## src/rtl/stump_control.sv

```systemverilog
// Stump control sequencer: instruction/CC registers, FETCH/EXECUTE/MEMORY
// machine with memory-ready handshake, and combinational strobe decode.
module stump_control (
  input  logic        clk,
  input  logic        rst,
  input  logic [15:0] mem_rdata,
  input  logic        mem_ready,
  input  logic [3:0]  flags_in,
  output logic [1:0]  state,
  output logic [15:0] ir,
  output logic [2:0]  alu_func,
  output logic        c_in,
  output logic [1:0]  imm_sel,
  output logic [2:0]  dest,
  output logic [2:0]  src_a,
  output logic [2:0]  src_b,
  output logic        reg_we,
  output logic        wb_sel,
  output logic        pc_inc,
  output logic        addr_sel,
  output logic        addr_en,
  output logic        mem_ren,
  output logic        mem_wen,
  output logic [3:0]  cc
);

  typedef enum logic [1:0] {
    FETCH   = 2'b00,
    EXECUTE = 2'b01,
    MEMORY  = 2'b10
  } state_t;

  state_t     cur;
  logic [2:0] op;
  logic       is_ldst;
  logic       is_bcc;
  logic       is_st;
  logic       cc_en;
  logic       cond_ok;
  logic       f_n, f_z, f_v, f_c;

  assign op      = ir[15:13];
  assign is_ldst = (op == 3'b110);
  assign is_bcc  = (op == 3'b111);
  assign is_st   = ir[11];
  assign {f_n, f_z, f_v, f_c} = cc;
  assign state   = cur;
  assign c_in    = cc[0];

  always_comb begin
    cond_ok = 1'b0;
    case (ir[11:8])
      4'd0:  cond_ok = 1'b1;
      4'd1:  cond_ok = 1'b0;
      4'd2:  cond_ok = ~f_c & ~f_z;
      4'd3:  cond_ok = f_c | f_z;
      4'd4:  cond_ok = ~f_c;
      4'd5:  cond_ok = f_c;
      4'd6:  cond_ok = ~f_z;
      4'd7:  cond_ok = f_z;
      4'd8:  cond_ok = ~f_v;
      4'd9:  cond_ok = f_v;
      4'd10: cond_ok = ~f_n;
      4'd11: cond_ok = f_n;
      4'd12: cond_ok = (f_n == f_v);
      4'd13: cond_ok = (f_n != f_v);
      4'd14: cond_ok = ~f_z & (f_n == f_v);
      default: cond_ok = f_z | (f_n != f_v);
    endcase
  end

  // Every strobe is gated by rst so a reset landing mid-access issues no write.
  always_comb begin
    alu_func = '0;
    imm_sel  = '0;
    dest     = ir[10:8];
    src_a    = ir[7:5];
    src_b    = ir[4:2];
    reg_we   = 1'b0;
    wb_sel   = 1'b0;
    pc_inc   = 1'b0;
    addr_sel = 1'b0;
    addr_en  = 1'b0;
    mem_ren  = 1'b0;
    mem_wen  = 1'b0;
    cc_en    = 1'b0;
    if (!rst) begin
      case (cur)
        FETCH: begin
          mem_ren = 1'b1;
          pc_inc  = mem_ready;
        end
        EXECUTE: begin
          if (is_bcc) begin
            src_a   = 3'd7;
            dest    = 3'd7;
            imm_sel = 2'd2;
            reg_we  = cond_ok;
          end else if (is_ldst) begin
            imm_sel = ir[12] ? 2'd1 : 2'd0;
            addr_en = 1'b1;
          end else begin
            alu_func = op;
            imm_sel  = ir[12] ? 2'd1 : 2'd0;
            reg_we   = 1'b1;
            cc_en    = ir[11];
          end
        end
        MEMORY: begin
          addr_sel = 1'b1;
          if (is_st) begin
            mem_wen = 1'b1;
            src_a   = ir[10:8];
          end else begin
            mem_ren = 1'b1;
            reg_we  = mem_ready;
            wb_sel  = mem_ready;
          end
        end
        default: ;
      endcase
    end
  end

  always_ff @(posedge clk) begin
    if (rst) begin
      cur <= FETCH;
      ir  <= '0;
      cc  <= '0;
    end else begin
      case (cur)
        FETCH: begin
          if (mem_ready) begin
            ir  <= mem_rdata;
            cur <= EXECUTE;
          end
        end
        EXECUTE: begin
          if (cc_en) cc <= flags_in;
          cur <= is_ldst ? MEMORY : FETCH;
        end
        MEMORY: begin
          if (mem_ready) cur <= FETCH;
        end
        default: cur <= FETCH;
      endcase
    end
  end

endmodule
```

## config.mk

```make
export PLATFORM = ihp-sg13g2
export DESIGN_NAME = stump_control
export DESIGN_NICKNAME = d
export VERILOG_FILES = /design/src/rtl/stump_control.sv
export SDC_FILE = /design/constraint.sdc
export NUM_CORES = 1
export LEC_CHECK = 0
export BUFFER_PORTS_ARGS = -buffer_cell sg13g2_buf_2
export CAP_MARGIN = 20
export CORE_UTILIZATION = 52
export CTS_CLUSTER_SIZE = 4
export DETAILED_ROUTE_END_ITERATION = 8
export PLACE_DENSITY_LB_ADDON = 0.1
export SYNTH_ARGS = -nofsm -noshare
export SYNTH_HDL_FRONTEND = slang
export SYNTH_SLANG_ARGS = --single-unit
```

## constraint.sdc

```tcl
create_clock -name clk -period 1.4 [get_ports clk]
set_input_delay 0.21 -clock clk [delete_from_list [all_inputs] [get_ports clk]]
set_output_delay 0.21 -clock clk [all_outputs]
set_load 0.02 [all_outputs]
```

==> results.md, run 1 <==
- TritonCTS buffer count: 5
- Post-synthesis sequential element count: 22
- Yosys warns: 1
- Startpoint Class: flip-flop
- Row cnt: 17
- Share of cells above drive strength 1: 0.332
- CTS root buffer: buf_2
- Ant. Diodes: 0
- Synth cell types: 28
- Cell depth of the worst flop-to-flop path: 5
- Critical path's top delay family: flip-flops
- Hold path cells: 3
- WP depth: 6
- Die Width: around 100 µm
- RSZ-0062 raised after global routing: true
- H-Tree Depth: 2
- Cells after Synth: approximately 160
- Final WL: 6360 µm
- Cts hold-fix bufs: 0
- Synth area leader: dfrbpq_1
- Critical path capture point type: output pin
- Power, Total: between 1 and 1.5 mW
- Worst Tran Pin Value: 310 ps
- Routed wire per std cell: around 23 µm
- Via density: around 5.2
- Leakage Power: ~82 nW
- Initial core utilization: 0.550
- Final setup viols: 0
- Synth top area cells: dfrbpq_1, nand2_1, a21oi_1
- First-pass GRT wire length: about 9300 µm
- Cells along the critical path: xor2_1 > mux2_1 > a22oi_1 > and3_1 > o21ai_1 > buf_2
- Status: complete, no violations
- Most numerous cell in the Yosys netlist: nand2_1
- Final net count: between 200 and 300
- Skew-Pair Late Insertion Delay: approximately 210 ps
- Max-Cap Viols: 0
- CTS sink cnt: 22
- Area grow syn2layout: 39.9%
- Core Area: around 4300 µm²
- Die area: approximately 11000 µm²
- WP data arrival: 1170 ps
- Max-fanout violation count: 0
- Worst hold path class: primary input to flip-flop
- Max FO, Critical Path: 4
- Tmin final: about 1400 ps
- Die height: roughly 100 µm
- CP Data Required Time: about 1200 ps
- Initial antenna violation count: 0
- Post-layout util: 0.769
- Fmax: just over 700 MHz
- Largest net degree at the start of global routing: 9
- CTS max path bufs: 2
- Power Density: around 400 nW/µm²
- Worst setup path class: flip-flop to output pin
- TritonRoute pass-1 iters: 4
- Post-synth top cells: nand2_1, dfrbpq_1, a21oi_1
- Total number of vias: 1415
- Worst Path Buf+Inv: 1
- CTS tree: done
- Final Hold Vio Count: 0
- Gr usage total: 0.0818
- Ports: 67
- Post-route DRC: 0
- Slowest stage cell, crit path: dfrbpq_2
- Slew HR: 0.876
- Top-area cell type share of the netlist area: 0.454
- Detailed Place HPWL: 4850 µm
- Routed Antenna Nets: 0
- CP max stage delay: 230 ps
- Clock slew at reported path FFs: about 70 ps
- Tap Count: 0
- Synthesized area: between 2000 and 2500 µm²
- Vias in the first global route: about 1.4k
- GP Congestion: 0.510
- Top FF cell, synth: dfrbpq_1
- Slew Viols, Final: 0
- # port buffers: 66
- Setup Skew: about 6.2 ps
- Sequential element share of the synthesized area: 0.454
- Detailed Route Iter0 Violations: 100
- Final period utilization: 0.986
- Syn_area_per_cell: 14.5 µm²
- GRT overflow: 0
- Maximum VDD drop: roughly 5.8 mV
==> metal layers <==
metal   up-vias  wire length [µm]  part of all wire  GRT usage
Metal1      747                 -                 -          -
Metal2      631              3790              0.60      0.233
Metal3       37              2410              0.38      0.111
Metal4        0               170             0.027          0
Metal5        -                 0                 0          0
==> worst reg2reg max path, stage by stage, from the launching register on <==
cell      delay [ps]
dfrbpq_2         230
buf_1             90
nor3_2           210
buf_1            190
nand2_1          100
a21oi_1           80
==> power breakdown <==
| group | total (mW) | internal [mW] | switching, mW |
|---|---|---|---|
| sequential | 0.900 | 0.880 | 0.0204 |
| combinational | 0.191 | 0.0823 | 0.109 |
| clock | 0.217 | 0.0759 | 0.141 |
==> cell type report <==
| type | instances | area [µm²] |
|---|---|---|
| tie | 22 | 160 |
| clock inverter | 2 | 10.9 |
| fill | 201 | 998 |
| sequential | 22 | 1100 |
| timing repair buffer | 96 | 836 |
| clock buffer | 5 | 45.4 |
| multi-input combinational | 118 | 1120 |
| inverter | 9 | 49.0 |
==> kinds of logic after synthesis <==
| kind of cell | after synthesis | share of synthesized area |
|---|---|---|
| mux | 8 | 0.0612 |
| buf+inv | 23 | 0.0696 |
| flops | 22 | 0.454 |
| other cells | 1 | 0.00306 |
| compound gates | 31 | 0.122 |
| simple gates | 77 | 0.278 |
| xor+xnor | 2 | 0.0122 |
==> through the flow <==
| step | hold slack, ps | setup slack, ps | std cells | instance area, µm² | TNS [ps] |
|---|---|---|---|---|---|
| floorplan | 316 | 208 | 185 | 2530 | 0 |
| global placement | 287 | 221 | 248 | 3090 | 0 |
| CTS | 165 | -4.38 | 257 | 3160 | -4.38 |
| finish | 171 | 19.2 | 274 | 3320 | 0 |
| detailed placement | 311 | 144 | 248 | 3090 | 0 |
| global route | 154 | -101 | 274 | 3320 | -136 |
==> flip-flops by register name (all words and copies together) (netlist names) <==
register  count
cc            4
ir           16
state         2
==> what timing repair did <==
| action | in CTS | in global routing |
|---|---|---|
| setup buffers | 2 | 17 |
| endpoints found under the setup margin | 7 | 8 |
| resized for setup | 3 | 9 |
| pin swaps | 2 | 3 |
==> placed cells by master (no fill, tap or decap) <==
cell,Yosys,routed
mux2_1,8,8
nor3_1,3,3
nand3_1,2,2
dfrbpq_1,22,12
inv_1,9,11
nor3_2,1,1
nor2_1,9,9
nand2_1,34,34
tiehi,1,22
and3_1,2,2
or2_1,6,6
nand4_1,2,2
or3_2,1,1
a21o_1,1,1
xor2_1,1,1
a21oi_1,19,19
nor2b_2,1,1
nand3b_1,1,1
buf_1,9,27
o21ai_1,8,8
nor2_2,2,2
a22oi_1,3,3
dfrbpq_2,0,10
nand2_2,2,2
xnor2_1,1,1
buf_2,4,73
buf_8,0,1
nor2b_1,9,9
and2_1,2,2
==> final timing paths <==
path / start / to / slack (ps)
setup / recovery: cc[1] / reg_we / 20
hold / removal: mem_rdata[4] / ir[4] / 170
setup reg to reg: state[0] / ir[0] / 380
hold reg to reg: ir[4] / ir[4] / 320
Power figures use the tool's default switching activity.
==> inputs of run 2 (changes only) <==
Settings changed: MAX_ROUTING_LAYER from default to Metal4.
==> run 2 against run 1 <==
  * Sequential share of layout area is the same
  * Die area is the same
  * Clock power is essentially flat
  * Largest cell class unchanged
  * Non-clock buffer count is the same
  * Via count grew 0.42%
  * Sequential power is essentially flat
  * Critical path depth is the same
==> results.md, run 2 (synthesis gave the netlist of run 1 again) <==
- Status: complete, no violations
- CTS tree: done
- Die area: 10500 µm² (unchanged)
- Setup TNS: 0 ps (unchanged)
- Leakage Power: 81.5 nW (unchanged)
- Cells along the critical path: xor2_1 > mux2_1 > a22oi_1 > and3_1 > o21ai_1 > buf_2
- Max-fanout violation count: 0 (unchanged)
- TritonRoute pass-1 iters: 4 (unchanged)
- Ports: 67 (unchanged)
- Row cnt: 17 (unchanged)
- Metal3 WL post-DR: 2390 µm (-0.62%)
- Commonest non-fill, non-tap cell in the layout: buf_2
- Vias in the first global route: 1364 (+0.37%)
- Total number of vias: 1421 (+0.42%)
- Final WL: 6380 µm (+0.30%)
- Area grow syn2layout: 39.9% (unchanged)
- Initial antenna violation count: 0 (unchanged)
- Flop2flop setup slack: 370 ps (about the same)
- Core Area: 4320 µm² (unchanged)
- Ant. Diodes: 0 (unchanged)
- Largest net degree at the start of global routing: 9 (unchanged)
- Register name with the most flops: ir
- Final Hold Vio Count: 0 (unchanged)
- Cts hold-fix bufs: 0 (unchanged)
- Detailed Place HPWL: 4850 µm (unchanged)
- Routed Antenna Nets: 0 (unchanged)
- Final net count: 297 (unchanged)
- # port buffers: 66 (unchanged)
- Slowest stage cell, crit path: dfrbpq_2
- Tap Count: 0 (unchanged)
- Routed wire per std cell: 23.3 µm (+0.30%)
- Post-route DRC: 0 (unchanged)
- Slew HR: 0.876 (about the same)
- Detailed Route Iter0 Violations: 121 (+21%)
- Final period utilization: 0.997 (+0.0111)
- Die Width: 103 µm (unchanged)
- Worst Path Buf+Inv: 1 (unchanged)
- Metal2 Wirelength: 3800 µm (+0.21%)
- Share of cells above drive strength 1: 0.332 (unchanged)
- Critical path's top delay family: flip-flops
- Max-Cap Viols: 0 (unchanged)
- Worst setup path class: flip-flop to output pin
- Setup Skew: 4.66 ps (-1.55 ps)
- TritonCTS buffer count: 5 (unchanged)
- H-Tree Depth: 2 (unchanged)
- Setup WS pre-CTS: 144 ps (unchanged)
- Slew Viols, Final: 0 (unchanged)
- Power Density: 395 nW/µm² (+0.12%)
- Tmin final: 1400 ps (+15.5 ps)
- Initial core utilization: 0.550 (unchanged)
- RSZ-0062 raised after global routing: true
- WP data arrival: 1190 ps (+20 ps)
- First-pass GRT wire length: 9310 µm (unchanged)
- Via density: 5.19 (+0.42%)
- Max FFs per register: 16 (unchanged)
- CP Data Required Time: 1190 ps (about the same)
- CTS max path bufs: 2 (unchanged)
- Die height: 103 µm (unchanged)
- Critical path capture point type: output pin
- Routed wl Metal4: 196 µm (+15%)
- Setup WS post-layout: 3.73 ps (-15.5 ps)
- CP max stage delay: 230 ps (about the same)
- Skew-Pair Late Insertion Delay: 200 ps (about the same)
- Final setup viols: 0 (unchanged)
- Clock slew at reported path FFs: 70 ps (about the same)
- GRT overflow: 0 (unchanged)
- Max layer used: Metal4
- Fmax: 716 MHz (-1.1%)
- Gr usage total: 0.114 (+0.0323)
- Most frequent cells in the layout: buf_2, nand2_1, buf_1, tiehi, a21oi_1
- Max FO, Critical Path: 4 (unchanged)
- Startpoint Class: flip-flop
- CTS root buffer: buf_2
- Maximum VDD drop: 5.82 mV (-0.10%)
- CTS sink cnt: 22 (unchanged)
- GP Congestion: 0.635 (+24%)
- Worst hold path class: primary input to flip-flop
- Worst Tran Pin Value: 311 ps (+1.19 ps)
[run 2: cell counts in the layout (fill, tap and decap cells not counted)]
Identical to the previous run, type by type.
[run 2: power by group]
part / total (mW) / internal, mW / switching (mW)
Combinational: 0.192 / 0.0823 / 0.109
Clock: 0.219 / 0.0760 / 0.143
Sequential: 0.900 / 0.879 / 0.0203
Total: 1.31 / 1.04 / 0.272
[run 2: timing repair]
action	4_1_cts	5_1_grt
setup buffers	2	17
gates resized for setup	3	9
setup endpoints to repair	7	8
pin swaps	2	3
[run 2: area by class of cell]
| class | instances | area, µm² |
|---|---|---|
| Clock buffer | 5 | 45.4 |
| Clock inverter | 2 | 10.9 |
| Fill cell | 201 | 998 |
| Inverter | 9 | 49.0 |
| Multi-Input combinational cell | 118 | 1120 |
| Sequential cell | 22 | 1100 |
| Tie cell | 22 | 160 |
| Timing Repair Buffer | 96 | 836 |
[run 2: worst min-delay path, delay by kind of cell]
family | cells | cell delay (ps)
compound gates | 1 | 40
simple gates | 1 | 30
buf+inv | 1 | 60
[run 2: layer usage]
layer / up-vias / global-route usage
Metal4: 0 / 0
Metal2: 640 / 0.233
Metal3: 35 / 0.111
Metal5: - / -
Metal1: 746 / -
[run 2: path summary, 6_finish.rpt]
check,endpoint,cells past startpoint,startpoint
setup / recovery,reg_we,6,cc[1]
hold / removal,ir[4],3,mem_rdata[4]
setup reg to reg,ir[0],5,state[0]
hold reg to reg,ir[6],2,ir[6]
[run 2: through the flow]
stage	cell area (µm²)	hold slack [ps]	total power, mW	util	instances
finish	3320	172	1.31	0.769	274
global route	3320	154	1.36	0.769	274
CTS	3160	165	1.30	0.733	257
detailed placement	3090	311	1.09	0.715	248
global placement	3090	287	1.08	0.715	248
floorplan	2530	316	1.01	-	185
==> inputs of run 3 (changes only) <==
Settings changed: CORE_UTILIZATION 52 to 50, SKIP_LAST_GASP from default to 1.
==> run 3 against run 2 <==
  * Hold slack lost 8.5 ps
  * Total power is 0.63% lower
  * Critical endpoint is now src_a[2]
  * Sequential cell count unchanged
==> results.md, run 3 (synthesis gave the netlist of run 1 again) <==
- Internal power: 1.03 mW (-0.32%)
- Max FFs per register: 16 (unchanged)
- Core Area: 4380 µm² (+1.4%)
- Critical path capture point type: output pin
- CTS sink cnt: 22 (unchanged)
- Power Density: 398 nW/µm² (+0.80%)
- Register name with the most flops: ir
- Row cnt: 17 (unchanged)
- # port buffers: 66 (unchanged)
- Largest net degree at the start of global routing: 9 (unchanged)
- Worst Tran Pin Value: 328 ps (+17.1 ps)
- Die area: 10800 µm² (+2.6%)
- Post-layout util: 0.747 (-0.0216)
- Cts hold-fix bufs: 0 (unchanged)
- Ant. Diodes: 0 (unchanged)
- Flop pwr share: 0.690 (+0.003)
- WHS: 164 ps (-8.48 ps)
- Post-DP Area: 3100 µm² (+0.24%)
- Metal3 WL post-DR: 2250 µm (-6.0%)
- Setup Skew: 8.08 ps (+3.42 ps)
- Via density: 5.10 (-1.7%)
- Setup WS post-layout: 82.8 ps (+79.0 ps)
- Leakage Power: 85.9 nW (+5.3%)
- Most frequent CP cell: o21ai_1
- Reg-to-Reg Start: state[0]
- H-Tree Depth: 2 (unchanged)
- Startpoint Class: flip-flop
- Tap Count: 0 (unchanged)
- Final net count: 292 (-1.7%)
- Tmin final: 1320 ps (-79.0 ps)
- CTS max path bufs: 2 (unchanged)
- Cells along the critical path: nor2b_2 > nand3_1 > nor2_2 > o21ai_1 > o21ai_1 > buf_2
- WP depth: 6 (unchanged)
- Gr usage total: 0.107 (-0.00694)
- Routed wire per std cell: 21.7 µm (-6.7%)
- Worst setup path class: flip-flop to output pin
- Die height: 104 µm (+1.3%)
- Setup WS pre-CTS: 172 ps (+27.2 ps)
- Status: complete, no violations
- Initial antenna violation count: 0 (unchanged)
- Sw Share: 0.205 (-0.00250)
- Skew-Pair Late Insertion Delay: 200 ps (about the same)
- Area grow syn2layout: 37.9%
- Vias in the first global route: 1352 (-0.88%)
- Clock slew at reported path FFs: 70 ps (about the same)
- Routed Antenna Nets: 0 (unchanged)
- P_sw: 0.267 mW (-1.8%)
- Power, Total: 1.30 mW (-0.63%)
- CP max stage delay: 230 ps (about the same)
- Final WL: 5850 µm (-8.4%)
- Max FO, Critical Path: 7 (+3)
- CTS tree: done
- Hold path cells: 3 (unchanged)
- Finished Layout Cells: 269 (-1.8%)
- Detailed Route Iter0 Violations: 123 (+1.7%)
- Max-Cap Viols: 0 (unchanged)
- Total number of vias: 1372 (-3.4%)
- RSZ-0062 raised after global routing: true
- Setup TNS: 0 ps (unchanged)
- Hold endpoint: ir[5]
- Die Width: 104 µm (+1.3%)
- Maximum VDD drop: 3.59 mV (-38%)
- Slowest stage cell, crit path: dfrbpq_2
- GRT overflow: 0 (unchanged)
- WP data arrival: 1110 ps (-80 ps)
- Metal2 Wirelength: 3340 µm (-12%)
- Flop2flop setup slack: 270 ps (-100 ps)
- Share of cells above drive strength 1: 0.335 (+0.00246)
- Initial core utilization: 0.542 (-0.00774)
- Logic pwr share: 0.143 (-0.003)
- Routed wl Metal4: 255 µm (+30%)
- Final period utilization: 0.941 (-0.0565)
- CP Data Required Time: 1190 ps (about the same)
- Worst Path Buf+Inv: 1 (unchanged)
- Max-fanout violation count: 0 (unchanged)
- Final Hold Vio Count: 0 (unchanged)
- Slew Viols, Final: 0 (unchanged)
- Final setup viols: 0 (unchanged)
- Worst hold path class: primary input to flip-flop
- CTS root buffer: buf_2
- Detailed Place HPWL: 4670 µm (-3.6%)
- Final instance area: 3270 µm² (-1.4%)
- Placed Cells: 249 (+0.40%)
- Hold Crit Start: mem_rdata[5]
- TritonCTS buffer count: 5 (unchanged)
- Most frequent cells in the layout: buf_2, nand2_1, buf_1, tiehi, a21oi_1
- GP Congestion: 0.660 (+4.0%)
- Ports: 67 (unchanged)
- Commonest non-fill, non-tap cell in the layout: buf_2
- First-pass GRT wire length: 8970 µm (-3.6%)
- Slew HR: 0.869 (-0.00681)
- Post-route DRC: 0 (unchanged)
- Clock Power Share: 0.167 (about the same)
- Critical path's top delay family: simple AND/OR/NAND/NOR gates
- Reg-to-Reg End: cc[0]
- Fmax: 759 MHz (+6.0%)
- Cell depth of the worst flop-to-flop path: 4 (-1)
- TritonRoute pass-1 iters: 6 (+2)
-- run 3: worst reg2reg max path: cells and delay by family, from the launching register on --
family / cells / stage delay, ps
buffers and inverters: 1 / 120
flip-flops: 1 / 230
multiplexers: 1 / 210
AND/OR/NAND/NOR: 2 / 460
-- run 3: how the worst max path moves through the flow --
stage | to | startpoint | slack [ps]
5_1_grt | src_a[2] | state[0] | -20
3_5_place_dp | src_a[2] | state[0] | 170
6_report | src_a[2] | state[0] | 80
4_1_cts | src_a[2] | state[0] | 20
2_1_floorplan | src_a[2] | state[0] | 210
3_3_place_gp | reg_we | ir[9] | 230
-- run 3: final cells by class --
class	count	area (µm²)
clock buffers	5	45.4
repair buffers	91	782
clock inverters	2	10.9
inverters	9	49.0
tie cells	22	160
flip-flops and latches	22	1090
multi-input cells	118	1130
fillers	220	1110
-- run 3: what timing repair did --
item	in CTS	in global routing
setup buffers	1	12
resized for setup	2	10
pin swaps	2	5
cloned	0	0
endpoints found under the setup margin	7	8
-- run 3: routing by layer --
layer / share of wire / GRT usage
Metal4: 0.044 / 0
Metal2: 0.57 / 0.211
Metal5: 0 / -
Metal3: 0.38 / 0.109
-- run 3: power by group through the flow --
stage,combinational [mW],clock [mW],sequential [mW]
floorplan,0.0936,0,0.920
global placement,0.174,0,0.911
detailed placement,0.178,0,0.912
CTS,0.179,0.224,0.896
global route,0.204,0.259,0.898
finish,0.186,0.218,0.898
